<file path="config.mk">
export PLATFORM = asap7
export DESIGN_NAME = reg_bus_master
export DESIGN_NICKNAME = d
export VERILOG_FILES = /design/src/rtl/reg_bus_master.sv
export SDC_FILE = /design/constraint.sdc
export NUM_CORES = 1
export LEC_CHECK = 0
export BUFFER_PORTS_ARGS = -buffer_cell BUFx2_ASAP7_75t_R
export CORE_MARGIN = 1
export CORE_UTILIZATION = 30
export CORNER = BC
export CTS_BUF_LIST = BUFx8_ASAP7_75t_R
export DETAILED_ROUTE_END_ITERATION = 8
export GPL_TIMING_DRIVEN = 0
export PLACE_DENSITY_LB_ADDON = 0.1
export SLEW_MARGIN = 20
export SYNTH_ARGS = -nofsm -noshare
export SYNTH_HDL_FRONTEND = slang
export SYNTH_SLANG_ARGS = --single-unit
</file>
<file path="constraint.sdc">
# times in ps, capacitances in fF
create_clock -name clk -period 300 [get_ports clk]
set_input_delay 75 -clock clk [delete_from_list [all_inputs] [get_ports clk]]
set_output_delay 75 -clock clk [all_outputs]
set_load 2 [all_outputs]
</file>
<file path="src/rtl/reg_bus_master.sv">
// Register-bus initiator: buffers read/write commands in a small FIFO and
// replays them one at a time as single-cycle wr_en/rd_en strobes. Read data
// and the slave overflow flag come back on a valid/ready response stream.
module reg_bus_master #(
  parameter int unsigned ADDR_W     = 10,
  parameter int unsigned DATA_W     = 32,
  parameter int unsigned FIFO_DEPTH = 4,
  parameter int unsigned RD_LATENCY = 0
) (
  input  logic              clk,
  input  logic              rst,
  input  logic              cmd_valid,
  output logic              cmd_ready,
  input  logic              cmd_write,
  input  logic [ADDR_W-1:0] cmd_addr,
  input  logic [DATA_W-1:0] cmd_wdata,
  output logic              rsp_valid,
  input  logic              rsp_ready,
  output logic [DATA_W-1:0] rsp_rdata,
  output logic              rsp_ovf,
  output logic              wr_en,
  output logic              rd_en,
  output logic [ADDR_W-1:0] addr,
  output logic [DATA_W-1:0] wdata,
  input  logic [DATA_W-1:0] rdata,
  input  logic              overflow,
  output logic              busy
);

  localparam int unsigned PtrW = (FIFO_DEPTH > 1) ? $clog2(FIFO_DEPTH) : 1;
  localparam int unsigned CntW = PtrW + 1;
  localparam int unsigned EntW = 1 + ADDR_W + DATA_W;
  localparam logic [CntW-1:0] Full = CntW'(FIFO_DEPTH);
  // Index of the last WAIT cycle; unused when RD_LATENCY is 0.
  localparam logic [1:0] WaitLast = (RD_LATENCY > 0) ? 2'(RD_LATENCY - 1) : 2'd0;

  typedef enum logic [2:0] {StIdle, StWrite, StRead, StWait, StResp} state_e;

  state_e              state_q, state_d;
  logic [EntW-1:0]     mem_q [FIFO_DEPTH];
  logic [EntW-1:0]     mem_d [FIFO_DEPTH];
  logic [PtrW-1:0]     wr_ptr_q, wr_ptr_d;
  logic [PtrW-1:0]     rd_ptr_q, rd_ptr_d;
  logic [CntW-1:0]     cnt_q, cnt_d;
  logic                cmd_ready_q, cmd_ready_d;
  logic                busy_q, busy_d;
  logic                wr_en_q, wr_en_d;
  logic                rd_en_q, rd_en_d;
  logic [ADDR_W-1:0]   addr_q, addr_d;
  logic [DATA_W-1:0]   wdata_q, wdata_d;
  logic                rsp_valid_q, rsp_valid_d;
  logic [DATA_W-1:0]   rsp_rdata_q, rsp_rdata_d;
  logic                rsp_ovf_q, rsp_ovf_d;
  logic [1:0]          wait_q, wait_d;

  logic                push;
  logic                pop;
  logic [EntW-1:0]     head;
  logic                head_write;
  logic [ADDR_W-1:0]   head_addr;
  logic [DATA_W-1:0]   head_wdata;

  // cmd_ready is a registered copy of "not full", so a full FIFO never accepts.
  assign push       = cmd_valid & cmd_ready_q;
  assign head       = mem_q[rd_ptr_q];
  assign head_write = head[EntW-1];
  assign head_addr  = head[DATA_W +: ADDR_W];
  assign head_wdata = head[DATA_W-1:0];

  // FIFO storage, pointers and occupancy; also derives cmd_ready and busy.
  always_comb begin
    mem_d    = mem_q;
    wr_ptr_d = wr_ptr_q;
    rd_ptr_d = rd_ptr_q;
    cnt_d    = cnt_q;
    if (push) begin
      mem_d[wr_ptr_q] = {cmd_write, cmd_addr, cmd_wdata};
      wr_ptr_d        = wr_ptr_q + PtrW'(1);
    end
    if (pop) begin
      rd_ptr_d = rd_ptr_q + PtrW'(1);
    end
    unique case ({push, pop})
      2'b10:   cnt_d = cnt_q + CntW'(1);
      2'b01:   cnt_d = cnt_q - CntW'(1);
      default: cnt_d = cnt_q;
    endcase
    cmd_ready_d = (cnt_d != Full);
    busy_d      = (cnt_d != '0) || (state_d != StIdle);
  end

  // Bus sequencing FSM: pop in IDLE, one strobe cycle, optional read wait, response.
  always_comb begin
    state_d     = state_q;
    pop         = 1'b0;
    wr_en_d     = 1'b0;
    rd_en_d     = 1'b0;
    addr_d      = addr_q;
    wdata_d     = wdata_q;
    rsp_valid_d = rsp_valid_q;
    rsp_rdata_d = rsp_rdata_q;
    rsp_ovf_d   = rsp_ovf_q;
    wait_d      = wait_q;
    unique case (state_q)
      StIdle: begin
        if (cnt_q != '0) begin
          pop    = 1'b1;
          addr_d = head_addr;
          if (head_write) begin
            wdata_d = head_wdata;
            wr_en_d = 1'b1;
            state_d = StWrite;
          end else begin
            rd_en_d = 1'b1;
            state_d = StRead;
          end
        end
      end
      StWrite: begin
        state_d = StIdle;
      end
      StRead: begin
        if (RD_LATENCY == 0) begin
          rsp_rdata_d = rdata;
          rsp_ovf_d   = overflow;
          rsp_valid_d = 1'b1;
          state_d     = StResp;
        end else begin
          wait_d  = 2'd0;
          state_d = StWait;
        end
      end
      StWait: begin
        if (wait_q == WaitLast) begin
          rsp_rdata_d = rdata;
          rsp_ovf_d   = overflow;
          rsp_valid_d = 1'b1;
          state_d     = StResp;
        end else begin
          wait_d = wait_q + 2'd1;
        end
      end
      StResp: begin
        // Nothing else is popped until the response is taken.
        if (rsp_ready) begin
          rsp_valid_d = 1'b0;
          state_d     = StIdle;
        end
      end
      default: state_d = StIdle;
    endcase
  end

  // FIFO payload storage; flushed logically by resetting the pointers.
  always_ff @(posedge clk) begin
    mem_q <= mem_d;
  end

  // Control and output registers with synchronous reset.
  always_ff @(posedge clk) begin
    if (rst) begin
      state_q     <= StIdle;
      wr_ptr_q    <= '0;
      rd_ptr_q    <= '0;
      cnt_q       <= '0;
      cmd_ready_q <= 1'b1;
      busy_q      <= 1'b0;
      wr_en_q     <= 1'b0;
      rd_en_q     <= 1'b0;
      addr_q      <= '0;
      wdata_q     <= '0;
      rsp_valid_q <= 1'b0;
      rsp_rdata_q <= '0;
      rsp_ovf_q   <= 1'b0;
      wait_q      <= 2'd0;
    end else begin
      state_q     <= state_d;
      wr_ptr_q    <= wr_ptr_d;
      rd_ptr_q    <= rd_ptr_d;
      cnt_q       <= cnt_d;
      cmd_ready_q <= cmd_ready_d;
      busy_q      <= busy_d;
      wr_en_q     <= wr_en_d;
      rd_en_q     <= rd_en_d;
      addr_q      <= addr_d;
      wdata_q     <= wdata_d;
      rsp_valid_q <= rsp_valid_d;
      rsp_rdata_q <= rsp_rdata_d;
      rsp_ovf_q   <= rsp_ovf_d;
      wait_q      <= wait_d;
    end
  end

  assign cmd_ready = cmd_ready_q;
  assign busy      = busy_q;
  assign wr_en     = wr_en_q;
  assign rd_en     = rd_en_q;
  assign addr      = addr_q;
  assign wdata     = wdata_q;
  assign rsp_valid = rsp_valid_q;
  assign rsp_rdata = rsp_rdata_q;
  assign rsp_ovf   = rsp_ovf_q;

endmodule
</file>
==> impl_metrics.toml, run 1 <==
[sta]
fmax_mhz = 4297
setup_total_negative_slack_ps = 0
post-route-min-period_ps = 232.7
skew_ps = 3.478
timing_worst_slew_pin_value_ps = 93.90
fin_crit_sh_pct = 77.57
final-max-slew-violation-count = 0
hold_viol_final = 0
rsz_0062_raised_after_global_routing = "false"
timing.slew.headroom_pct = 70.66
timing.final.setup_violations = 0

[synthesis]
synth.largest_area_cell = "DFFHQNx1_ASAP7_75t_R"
synth.cell_area_um2 = 163.6
synthesis.nets = 1347
synth.yosys.warnings = 1
yosys.cell_types.count = 25
synth-compound-area-share_pct = 23.45
synth_xor_xnor_area_share_pct = 0.4902
synth_area_leaders = "DFFHQNx1_ASAP7_75t_R (47%), AO21x1_ASAP7_75t_R (11%), NOR2x1_ASAP7_75t_R (9.3%)"
synth_comb_area_leader = "compound AO/OA/AOI/OAI gates"
ys_top_cells_by_count = "DFFHQNx1_ASAP7_75t_R (264), AO21x1_ASAP7_75t_R (212), NOR2x1_ASAP7_75t_R (174), INVx1_ASAP7_75t_R (143), NAND2x1_ASAP7_75t_R (128)"
post_synth.cell_area_avg_um2 = 0.1291
syn-instance-count = 1267
yosys.area.top_type_share_pct = 47.06
yosys.cell_count.top_type = "DFFHQNx1_ASAP7_75t_R"
synth-seq-area-share_pct = 47.06
adder_cell_share_of_the_synthesized_area_pct = 0
synthFlopType = "DFFHQNx1_ASAP7_75t_R"
synth-simple-area-share_pct = 20.49
synth.ff_latch_count = 264
synthArstFlopShare_pct = 0

[die]
floorplan.die_area_um2 = 642.6
die_w_um = 25.35
io_pins = 160
core_area_um2 = 540.4
rows = 86
initial_core_util_pct = 30.27
floorplan_die_height_um = 25.35

[cells_and_area]
antenna_cells = 0
multi_input_area_um2 = 72.68
nFillCells = 2694
area.growth.synth_to_final_pct = 15.31
layout.nets = 1542
stdcell_area_um2 = 188.6
drive_gt1_share_pct = 32.23
finalCoreUtilization_pct = 34.90
seq_area_um2 = 76.98

[critical_path]
crit_fanout = 10
critical_path.startpoint_type = "flip-flop"
crit_path_end_kind = "flip-flop"
cp_startpoint = "cnt_q[0]$_SDFF_PP0_"
critPathRequiredTime_ps = 353
critPathKind = "flip-flop to flip-flop"
regToRegStartpoint = "cnt_q[0]$_SDFF_PP0_"
critical_path_at_ps = 286

[global_route]
grt_pass1_vias = 10751
pin_count_of_the_biggest_net_entering_global_routing = 12
grt_first_pass_wirelength_um = 6275
groute.usage.overall_pct = 7.918
globalRouteOverflowTotal = 0

[cts]
worst_setup_hold_path_clk_slew_ps = 13
cts.repair_timing.setup_buffer_count = 0
hold_buffers = 0
h-tree-depth = 2
worst_skew_pair.late_latency_ps = 62
ctsRootBufferMaster = "BUFx8_ASAP7_75t_R"
tritoncts.num_buffers = 34
cts-root-to-sink-buffers = 3
cts.repair.resized = 0
cts_sinks = 264
clock_tree_from_tritoncts = "done"

[routing]
post_drt_via_cell_ratio = 6.808
route.detailed.wl_per_inst_um = 2.567
detailroute.wirelength.m3_um = 1881
m4WireLength_um = 271
detailroute.via_count = 11267
wl_um = 4249
drt-pass1-iter-count = 4
postRouteAntennaNets = 0
route.top_layer_used = "M5"
wirelength_m2_um = 1919
detailedRoute.firstIterationViolations = 254
drc = 0

[power]
share_clk_of_total_power_pct = 19.3
post-layout-total-power_mw = 6.116
worst_ir_drop_vdd_v = 0.004683
power.combinational.fraction_pct = 37.8
p_leak_nw = 116.3
internal-power_mw = 4.132
switching_fraction_pct = 32.44
power.sequential.fraction_pct = 42.9
power_per_cell_area_nw_per_um2 = 32430
net-switching-power_mw = 1.984

[placed_design]
dp.final_hpwl_um = 2951
globalplace.congestion = 0.5446
place.port_buffers = 159
postPlaceCellArea_um2 = 180.2

[status]
run_status = "finished, final reports clean"

[worst_hold_path]
worst_hold_path_type = "input port to flip-flop"
hold_start = "cmd_wdata[28]"

[run]
drv.max_cap_violation_count = 0
-- routing by layer --
layer | vias to the layer above | track usage, %
M1 | 4519 | -
M2 | 6148 | 19.26
M3 | 457 | 14.81
M4 | 143 | 2.124
M5 | 0 | 2.603
M6 | 0 | 0
M7 | - | 0
-- worst max-delay path, stage by stage (launching register included) --
cell	delay, ps
DFFHQNx1_ASAP7_75t_R	50
AND2x2_ASAP7_75t_R	28
AOI21x1_ASAP7_75t_R	27
OAI21x1_ASAP7_75t_R	47
BUFx6f_ASAP7_75t_R	30
NAND2x1_ASAP7_75t_R	11
OA211x2_ASAP7_75t_R	20
-- cell type report --
type,instances,area share (%)
Sequential cell,264,40.81
Inverter,145,3.393
Tap cell,172,2.659
Clock inverter,12,0.3015
Multi-Input combinational cell,765,38.53
Buffer,93,3.981
Clock buffer,45,4.174
Timing Repair Buffer,159,6.145
-- through the flow --
stage	cells	setup slack, ps	hold WS (ps)
global placement	1598	53.98	43.86
finish	1655	67.29	29.10
global route	1655	57.01	24.31
detailed placement	1598	53.32	43.33
floorplan	1267	95.28	42.40
CTS	1655	69.22	25.47
-- worst paths after layout --
path              slack, ps                endpoint  depth (start not counted)
hold reg to reg          44  rsp_valid$_SDFFE_PP0P_                          2
setup / recovery         67  wdata[25]$_SDFFE_PP0P_                          6
hold / removal           29    mem_q[114]$_DFFE_PP_                          2
setup reg to reg         67  wdata[25]$_SDFFE_PP0P_                          6
-- power by group through the flow --
stage | combinational, mW | sequential [mW] | clock [mW]
detailed placement | 2.32 | 2.67 | 0
finish | 2.31 | 2.62 | 1.18
floorplan | 1.87 | 2.64 | 0
global route | 2.44 | 2.66 | 1.25
CTS | 2.34 | 2.63 | 1.20
global placement | 2.33 | 2.67 | 0
-- logic make-up (layout without fill, tap and decap cells) --
family / count (synthesis) / count (layout)
AOI/OAI and AO/OA: 381 / 381
xor gates and xnor gates: 5 / 5
buffers and inverters: 238 / 454
DFF: 264 / 264
and+or+nand+nor: 379 / 379
-- placed cells by master (no fill, tap or decap), types with 2 or more instances in the layout --
| cell | netlist | routed |
|---|---|---|
| DFFHQNx1_ASAP7_75t_R | 264 | 264 |
| BUFx2_ASAP7_75t_R | 63 | 222 |
| AO21x1_ASAP7_75t_R | 212 | 212 |
| NOR2x1_ASAP7_75t_R | 174 | 174 |
| INVx1_ASAP7_75t_R | 143 | 153 |
| NAND2x1_ASAP7_75t_R | 128 | 128 |
| OA211x2_ASAP7_75t_R | 120 | 120 |
| BUFx8_ASAP7_75t_R | 0 | 45 |
| OR2x2_ASAP7_75t_R | 35 | 35 |
| OAI21x1_ASAP7_75t_R | 35 | 35 |
| BUFx3_ASAP7_75t_R | 25 | 25 |
| OR3x1_ASAP7_75t_R | 16 | 16 |
| AND2x2_ASAP7_75t_R | 9 | 9 |
| AND4x1_ASAP7_75t_R | 7 | 7 |
| AND3x1_ASAP7_75t_R | 6 | 6 |
| AOI21x1_ASAP7_75t_R | 6 | 6 |
| OA21x2_ASAP7_75t_R | 6 | 6 |
| BUFx6f_ASAP7_75t_R | 5 | 5 |
| XNOR2x2_ASAP7_75t_R | 5 | 5 |
| INVx2_ASAP7_75t_R | 1 | 2 |
| OR4x1_ASAP7_75t_R | 2 | 2 |
-- flip-flops by register name, summed over array words and instances, names as in the netlist, 2 cells and up --
| name | count |
|---|---|
| mem_q | 172 |
| cnt_q | 3 |
| state_q | 3 |
| wait_q | 2 |
| addr | 10 |
| rsp_rdata | 32 |
| rd_ptr_q | 2 |
| wdata | 32 |
| wr_ptr_q | 2 |
Note: power is estimated with default switching activity, not from simulation.
==> run 2, diff against run 1 <==
--- a/config.mk
+++ b/config.mk
@@ -5,6 +5,7 @@
 export SDC_FILE = /design/constraint.sdc
 export NUM_CORES = 1
 export LEC_CHECK = 0
+export ABC_AREA = 1
 export BUFFER_PORTS_ARGS = -buffer_cell BUFx2_ASAP7_75t_R
 export CORE_MARGIN = 1
 export CORE_UTILIZATION = 30
==> constraint.sdc (replaced) <==
# times in ps, capacitances in fF
create_clock -name clk -period 200 [get_ports clk]
set_input_delay 50 -clock clk [delete_from_list [all_inputs] [get_ports clk]]
set_output_delay 50 -clock clk [all_outputs]
set_load 2 [all_outputs]
==> run 2 against run 1 <==
  * Non-clock buffer count is 8 higher
  * Final area is 3.0% higher
  * Sequential cell count stayed put
  * Register-to-register slack worse by 61 ps
  * Critical path depth stayed put
  * First-iteration DRC count is 32% lower
  * Sequential share of layout area is 1.2 points lower
  * Largest cell class unchanged
==> impl_metrics.toml, run 2 <==
[critical_path]
critPathRequiredTime_ps = 258
crit_fanout = 10
critPathKind = "flip-flop to flip-flop"
critical_path_at_ps = 252
crit_path_end_kind = "flip-flop"
critical_path.startpoint_type = "flip-flop"

[synthesis]
synth-simple-area-share_pct = 20.12
yosys.cell_types.count = 30
synth-compound-area-share_pct = 25.28
synthFlopType = "DFFHQNx1_ASAP7_75t_R"
post_synth.cell_area_avg_um2 = 0.1332
synth_area_leaders = "DFFHQNx1_ASAP7_75t_R (46%), NAND2x1_ASAP7_75t_R (12%), OA21x2_ASAP7_75t_R (7.5%)"
synthArstFlopShare_pct = 0
synth.ff_latch_count = 264
synth.largest_area_cell = "DFFHQNx1_ASAP7_75t_R"
synthesis.nets = 1342
syn-instance-count = 1262
adder_cell_share_of_the_synthesized_area_pct = 0
yosys.cell_count.top_type = "DFFHQNx1_ASAP7_75t_R"
synth_xor_xnor_area_share_pct = 0
synth_comb_area_leader = "compound AO/OA/AOI/OAI gates"
synth-seq-area-share_pct = 45.80
ys_top_cells_by_count = "DFFHQNx1_ASAP7_75t_R (264), NAND2x1_ASAP7_75t_R (230), INVx1_ASAP7_75t_R (127), OA21x2_ASAP7_75t_R (124), AO21x1_ASAP7_75t_R (117)"
yosys.area.top_type_share_pct = 45.80
synth.cell_area_um2 = 168.1
synth.yosys.warnings = 1

[sta]
fmax_mhz = 5163
timing.hold.ws_ps = 4.658
setup_total_negative_slack_ps = 0
final-max-slew-violation-count = 0
timing.slew.headroom_pct = 81.36
hold_viol_final = 0
rsz_0062_raised_after_global_routing = "false"
post-route-min-period_ps = 193.7
timing.final.setup_violations = 0
skew_ps = 3.737
fin_crit_sh_pct = 96.84
timing_worst_slew_pin_value_ps = 59.66

[power]
net-switching-power_mw = 3.541
power.combinational.fraction_pct = 41.9
p_leak_nw = 120.2
worst_ir_drop_vdd_v = 0.008370
power.sequential.fraction_pct = 40.6
switching_fraction_pct = 34.31
share_clk_of_total_power_pct = 17.5
internal-power_mw = 6.781
power_per_cell_area_nw_per_um2 = 53130

[placed_design]
place.port_buffers = 158
dp.final_hpwl_um = 2912
globalplace.congestion = 0.5481

[routing]
route.detailed.wl_per_inst_um = 2.580
detailedRoute.firstIterationViolations = 173
post_drt_via_cell_ratio = 6.892
wl_um = 4290
detailroute.wirelength.m3_um = 1917
detailroute.via_count = 11461
wirelength_m2_um = 1964
route.top_layer_used = "M5"
drt-pass1-iter-count = 3
postRouteAntennaNets = 0
drc = 0
m4WireLength_um = 302

[status]
run_status = "finished, final reports clean"

[cts]
worst_skew_pair.late_latency_ps = 63
clock_tree_from_tritoncts = "done"
worst_setup_hold_path_clk_slew_ps = 11
h-tree-depth = 2
cts-root-to-sink-buffers = 3
ctsRootBufferMaster = "BUFx8_ASAP7_75t_R"
hold_buffers = 0
tritoncts.num_buffers = 35
cts_sinks = 264

[global_route]
grt_first_pass_wirelength_um = 6401
globalRouteOverflowTotal = 0
groute.usage.overall_pct = 7.795
pin_count_of_the_biggest_net_entering_global_routing = 11
grt_pass1_vias = 10724

[die]
floorplan.die_area_um2 = 658.9
initial_core_util_pct = 30.32
core_area_um2 = 554.3
floorplan_die_height_um = 25.67
rows = 87
die_w_um = 25.67
io_pins = 160

[cells_and_area]
area.growth.synth_to_final_pct = 15.59
drive_gt1_share_pct = 34.25
layout.nets = 1546
nFillCells = 2749
layout_common_cells = "DFFHQNx1_ASAP7_75t_R (261), NAND2x1_ASAP7_75t_R (230), BUFx2_ASAP7_75t_R (205)"
multi_input_area_um2 = 76.31
largest_register_ff_count = 172
antenna_cells = 0
mostFrequentLayoutCell = "DFFHQNx1_ASAP7_75t_R"
regMostFlops = "mem_q"
seq_area_um2 = 77.03

[worst_hold_path]
worst_hold_path_type = "input port to flip-flop"

[run]
drv.max_cap_violation_count = 0
==> run 2: changes by cell type in the layout (fill, tap and decap cells not counted), sizes merged, moves of 27 or more <==
cell,before,now
AO32,0,32
AO21,212,127
NAND2,128,236
OA211,120,39
AOI21,6,70
OAI21,35,8
NOR2,174,104
OR2,35,0
OA21,6,124
==> run 2: power groups by stage <==
stage | logic, mW | clock network [mW] | registers (mW)
6_report | 4.33 | 1.80 | 4.19
5_1_grt | 4.58 | 1.91 | 4.24
4_1_cts | 4.31 | 1.84 | 4.19
3_5_place_dp | 4.29 | 0 | 4.25
3_3_place_gp | 4.29 | 0 | 4.25
2_1_floorplan | 3.58 | 0 | 4.20
==> run 2: through the flow <==
stage	area (um2)	setup WS [ps]	cells	utilization [%]	total power, mW
after floorplan	168.1	15.64	1262	-	7.778
after global placement	184.7	-10.70	1594	33.32	8.547
after detailed placement	184.7	-11.63	1594	33.32	8.544
after CTS	193.4	1.583	1654	34.89	10.34
after global routing	194.3	0.1918	1663	35.05	10.72
final	194.3	6.320	1663	35.05	10.32
==> run 2: worst paths after layout <==
check / slack (ps) / from / to / cells past startpoint
setup reg to reg: 6 / rd_ptr_q[0]$_SDFFE_PP0P_ / wdata[25]$_SDFFE_PP0P_ / 6
hold / removal: 5 / cmd_wdata[11] / mem_q[54]$_DFFE_PP_ / 2
setup / recovery: 6 / rd_ptr_q[0]$_SDFFE_PP0P_ / wdata[25]$_SDFFE_PP0P_ / 6
hold reg to reg: 41 / addr[6]$_SDFFE_PP0P_ / addr[6]$_SDFFE_PP0P_ / 1
==> run 2: area by class of cell <==
class,count,share of cell area [%]
Clock inverter,14,0.3302
Sequential cell,264,39.64
Tap cell,174,2.611
Timing Repair Buffer,167,6.363
Inverter,130,2.987
Buffer,93,4.645
Clock buffer,46,4.142
Multi-Input combinational cell,775,39.28
==> run 2: per-layer routing <==
metal,GRT usage [%],vias to the layer above
M7,0,-
M4,2.409,102
M5,1.604,0
M2,19.39,6328
M3,14.67,503
M1,-,4528
M6,0,0
==> run 2: what timing repair did <==
item	in CTS	in global routing
setup endpoints to repair	10	41
endpoints found under the hold margin	0	0
gates cloned	0	0
pin swaps	1	3
gates resized for setup	1	4
setup buffers	0	9
==> run 2: critical path, cell delays in order (launching register included) <==
cell                  delay (ps)
DFFHQNx2_ASAP7_75t_R          50
INVx1_ASAP7_75t_R             15
BUFx2_ASAP7_75t_R             29
BUFx2_ASAP7_75t_R             36
AOI21x1_ASAP7_75t_R           10
AO32x1_ASAP7_75t_R            27
OA21x2_ASAP7_75t_R            19
==> run 2: kinds of logic after synthesis <==
group,Yosys count
flops,264
buf+inv,223
simple gates,368
compound gates,407
==> run 3, diff against run 2 <==
--- a/config.mk
+++ b/config.mk
@@ -6,7 +6,7 @@
 export NUM_CORES = 1
 export LEC_CHECK = 0
 export ABC_AREA = 1
-export BUFFER_PORTS_ARGS = -buffer_cell BUFx2_ASAP7_75t_R
+export BUFFER_PORTS_ARGS = -buffer_cell BUFx3_ASAP7_75t_R
 export CORE_MARGIN = 1
 export CORE_UTILIZATION = 30
 export CORNER = BC
==> run 3 against run 2 <==
  * Sequential share of layout area fell by 0.70 points
  * Via count fell by 0.21%
  * Critical endpoint is now wdata[29]$_SDFFE_PP0P_
  * Clock power barely moved
  * Critical path depth did not move
  * First-iteration DRC count fell by 1.2%
  * Global-route usage fell by 0.18 points
  * Largest power group unchanged
  * Setup slack improved by 0.74 ps
  * Final cell count rose by 0.90%
==> impl_metrics.toml, run 3 (synthesized netlist as in run 2, its figures left out) <==
[critical_path]
crit_path_end_kind = "flip-flop"
critPathRequiredTime_ps = 257
critical_path.startpoint_type = "flip-flop"
crit_fanout = 10
critPathKind = "flip-flop to flip-flop"
critical_path_at_ps = 250
worstRegToRegCells = 6

[cells_and_area]
layoutNonFillerInstCount = 1678
area.growth.synth_to_final_pct = 17.69
multi_input_area_um2 = 76.31
largest_register_ff_count = 172
antenna_cells = 0
mostFrequentLayoutCell = "DFFHQNx1_ASAP7_75t_R"
nFillCells = 2731
finalCoreUtilization_pct = 35.69
layout.nets = 1567
layout_common_cells = "DFFHQNx1_ASAP7_75t_R (260), NAND2x1_ASAP7_75t_R (230), BUFx3_ASAP7_75t_R (194)"
regMostFlops = "mem_q"
seq_area_um2 = 77.04
drive_gt1_share_pct = 35.31

[global_route]
groute.usage.overall_pct = 7.615
grt_first_pass_wirelength_um = 6258
globalRouteOverflowTotal = 0
grt_pass1_vias = 10651
globalRoutem2Util_pct = 18.98
m3_usage_in_global_routing_pct = 14.36
grt_most_used_layer = "M2"
pin_count_of_the_biggest_net_entering_global_routing = 11
groute.layer.m4.usage_pct = 2.276

[cts]
h-tree-depth = 2
worst_setup_hold_path_clk_slew_ps = 11
cts-root-to-sink-buffers = 3
worst_skew_pair.late_latency_ps = 63
tritoncts.num_buffers = 35
ctsRootBufferMaster = "BUFx8_ASAP7_75t_R"
clock_tree_from_tritoncts = "done"
cts_sinks = 264

[routing]
detailroute.via_count = 11437
postRouteAntennaNets = 0
wl_um = 4212
drt-pass1-iter-count = 3
route.detailed.wl_per_inst_um = 2.510
detailedRoute.firstIterationViolations = 171
post_drt_via_cell_ratio = 6.816
drc = 0

[sta]
rsz_0062_raised_after_global_routing = "false"
fin_crit_sh_pct = 96.47
post-route-worst-setup-slack_ps = 7.063
timing_worst_slew_pin_value_ps = 59.39
final-max-slew-violation-count = 0
timing.slew.headroom_pct = 81.44
post-route-min-period_ps = 192.9
fmax_mhz = 5183
timing.final.setup_violations = 0
skew_ps = 3.253
hold_viol_final = 0

[status]
run_status = "finished, final reports clean"

[die]
initial_core_util_pct = 30.32
io_pins = 160
rows = 87
die_w_um = 25.67
floorplan_die_height_um = 25.67
floorplan.die_area_um2 = 658.9
core_area_um2 = 554.3

[run]
drv.max_cap_violation_count = 0

[placed_design]
globalplace.congestion = 0.5467
place.port_buffers = 158
dp.final_hpwl_um = 2909
placement.setup.worst_slack_ps = -8.396
post-place-cells = 1594

[worst_hold_path]
worst_hold_path.num_cells = 2
worst_hold_path_type = "input port to flip-flop"

[power]
worst_ir_drop_vdd_v = 0.007770
power_per_cell_area_nw_per_um2 = 52490
p_leak_nw = 124.9
## run 3: what timing repair did
item	in CTS	in global routing
endpoints found under the hold margin	50	3
endpoints found under the setup margin	8	29
pin swaps	0	2
setup buffers	0	8
hold buffers	19	3
gates resized for setup	1	7
## run 3: through the flow
step	total power, mW	cell area [um2]	hold slack, ps	setup TNS (ps)
6_report	10.38	197.8	4.269	0
5_1_grt	10.76	197.8	0.2648	0
4_1_cts	10.41	196.8	0.02320	0
3_5_place_dp	8.635	187.0	40.16	-778.8
3_3_place_gp	8.639	187.0	40.55	-735.3
2_1_floorplan	7.778	168.1	39.07	0
## run 3: critical path, cell delays in order, from the launching register on
cell and delay (ps):
DFFHQNx2_ASAP7_75t_R 49, INVx1_ASAP7_75t_R 14, BUFx2_ASAP7_75t_R 28, BUFx2_ASAP7_75t_R 37, AOI21x1_ASAP7_75t_R 11, AO32x1_ASAP7_75t_R 26, OA21x2_ASAP7_75t_R 18
## run 3: cell type report
class / count / area share (%)
Sequential cell: 264 / 38.94
Multi-Input combinational cell: 775 / 38.58
Clock inverter: 8 / 0.1843
Clock buffer: 46 / 4.068
Tap cell: 174 / 2.565
Buffer: 93 / 4.577
Timing Repair Buffer: 188 / 8.152
Inverter: 130 / 2.933
## run 3: worst paths after layout
check             slack (ps)                endpoint                      from
setup / recovery           7  wdata[29]$_SDFFE_PP0P_  rd_ptr_q[0]$_SDFFE_PP0P_
hold / removal             4     mem_q[85]$_DFFE_PP_                 cmd_write
setup reg to reg           7  wdata[29]$_SDFFE_PP0P_  rd_ptr_q[0]$_SDFFE_PP0P_
hold reg to reg           41    addr[2]$_SDFFE_PP0P_      addr[2]$_SDFFE_PP0P_
## run 3: where the power goes
group	internal, mW	switching, mW	total, mW
Combinational	2.24	2.17	4.42
Sequential	3.57	0.621	4.19
Clock	1.04	0.735	1.78
Total	6.86	3.53	10.4
## run 3: metal layers
layer / wire length (um) / share of wire, % / vias up
M3: 1884 / 45 / 440
M1: - / - / 4564
M6: 0 / 0 / 0
M2: 1964 / 47 / 6332
M4: 257 / 6.1 / 101
M5: 106 / 2.5 / 0
M7: 0 / 0 / -
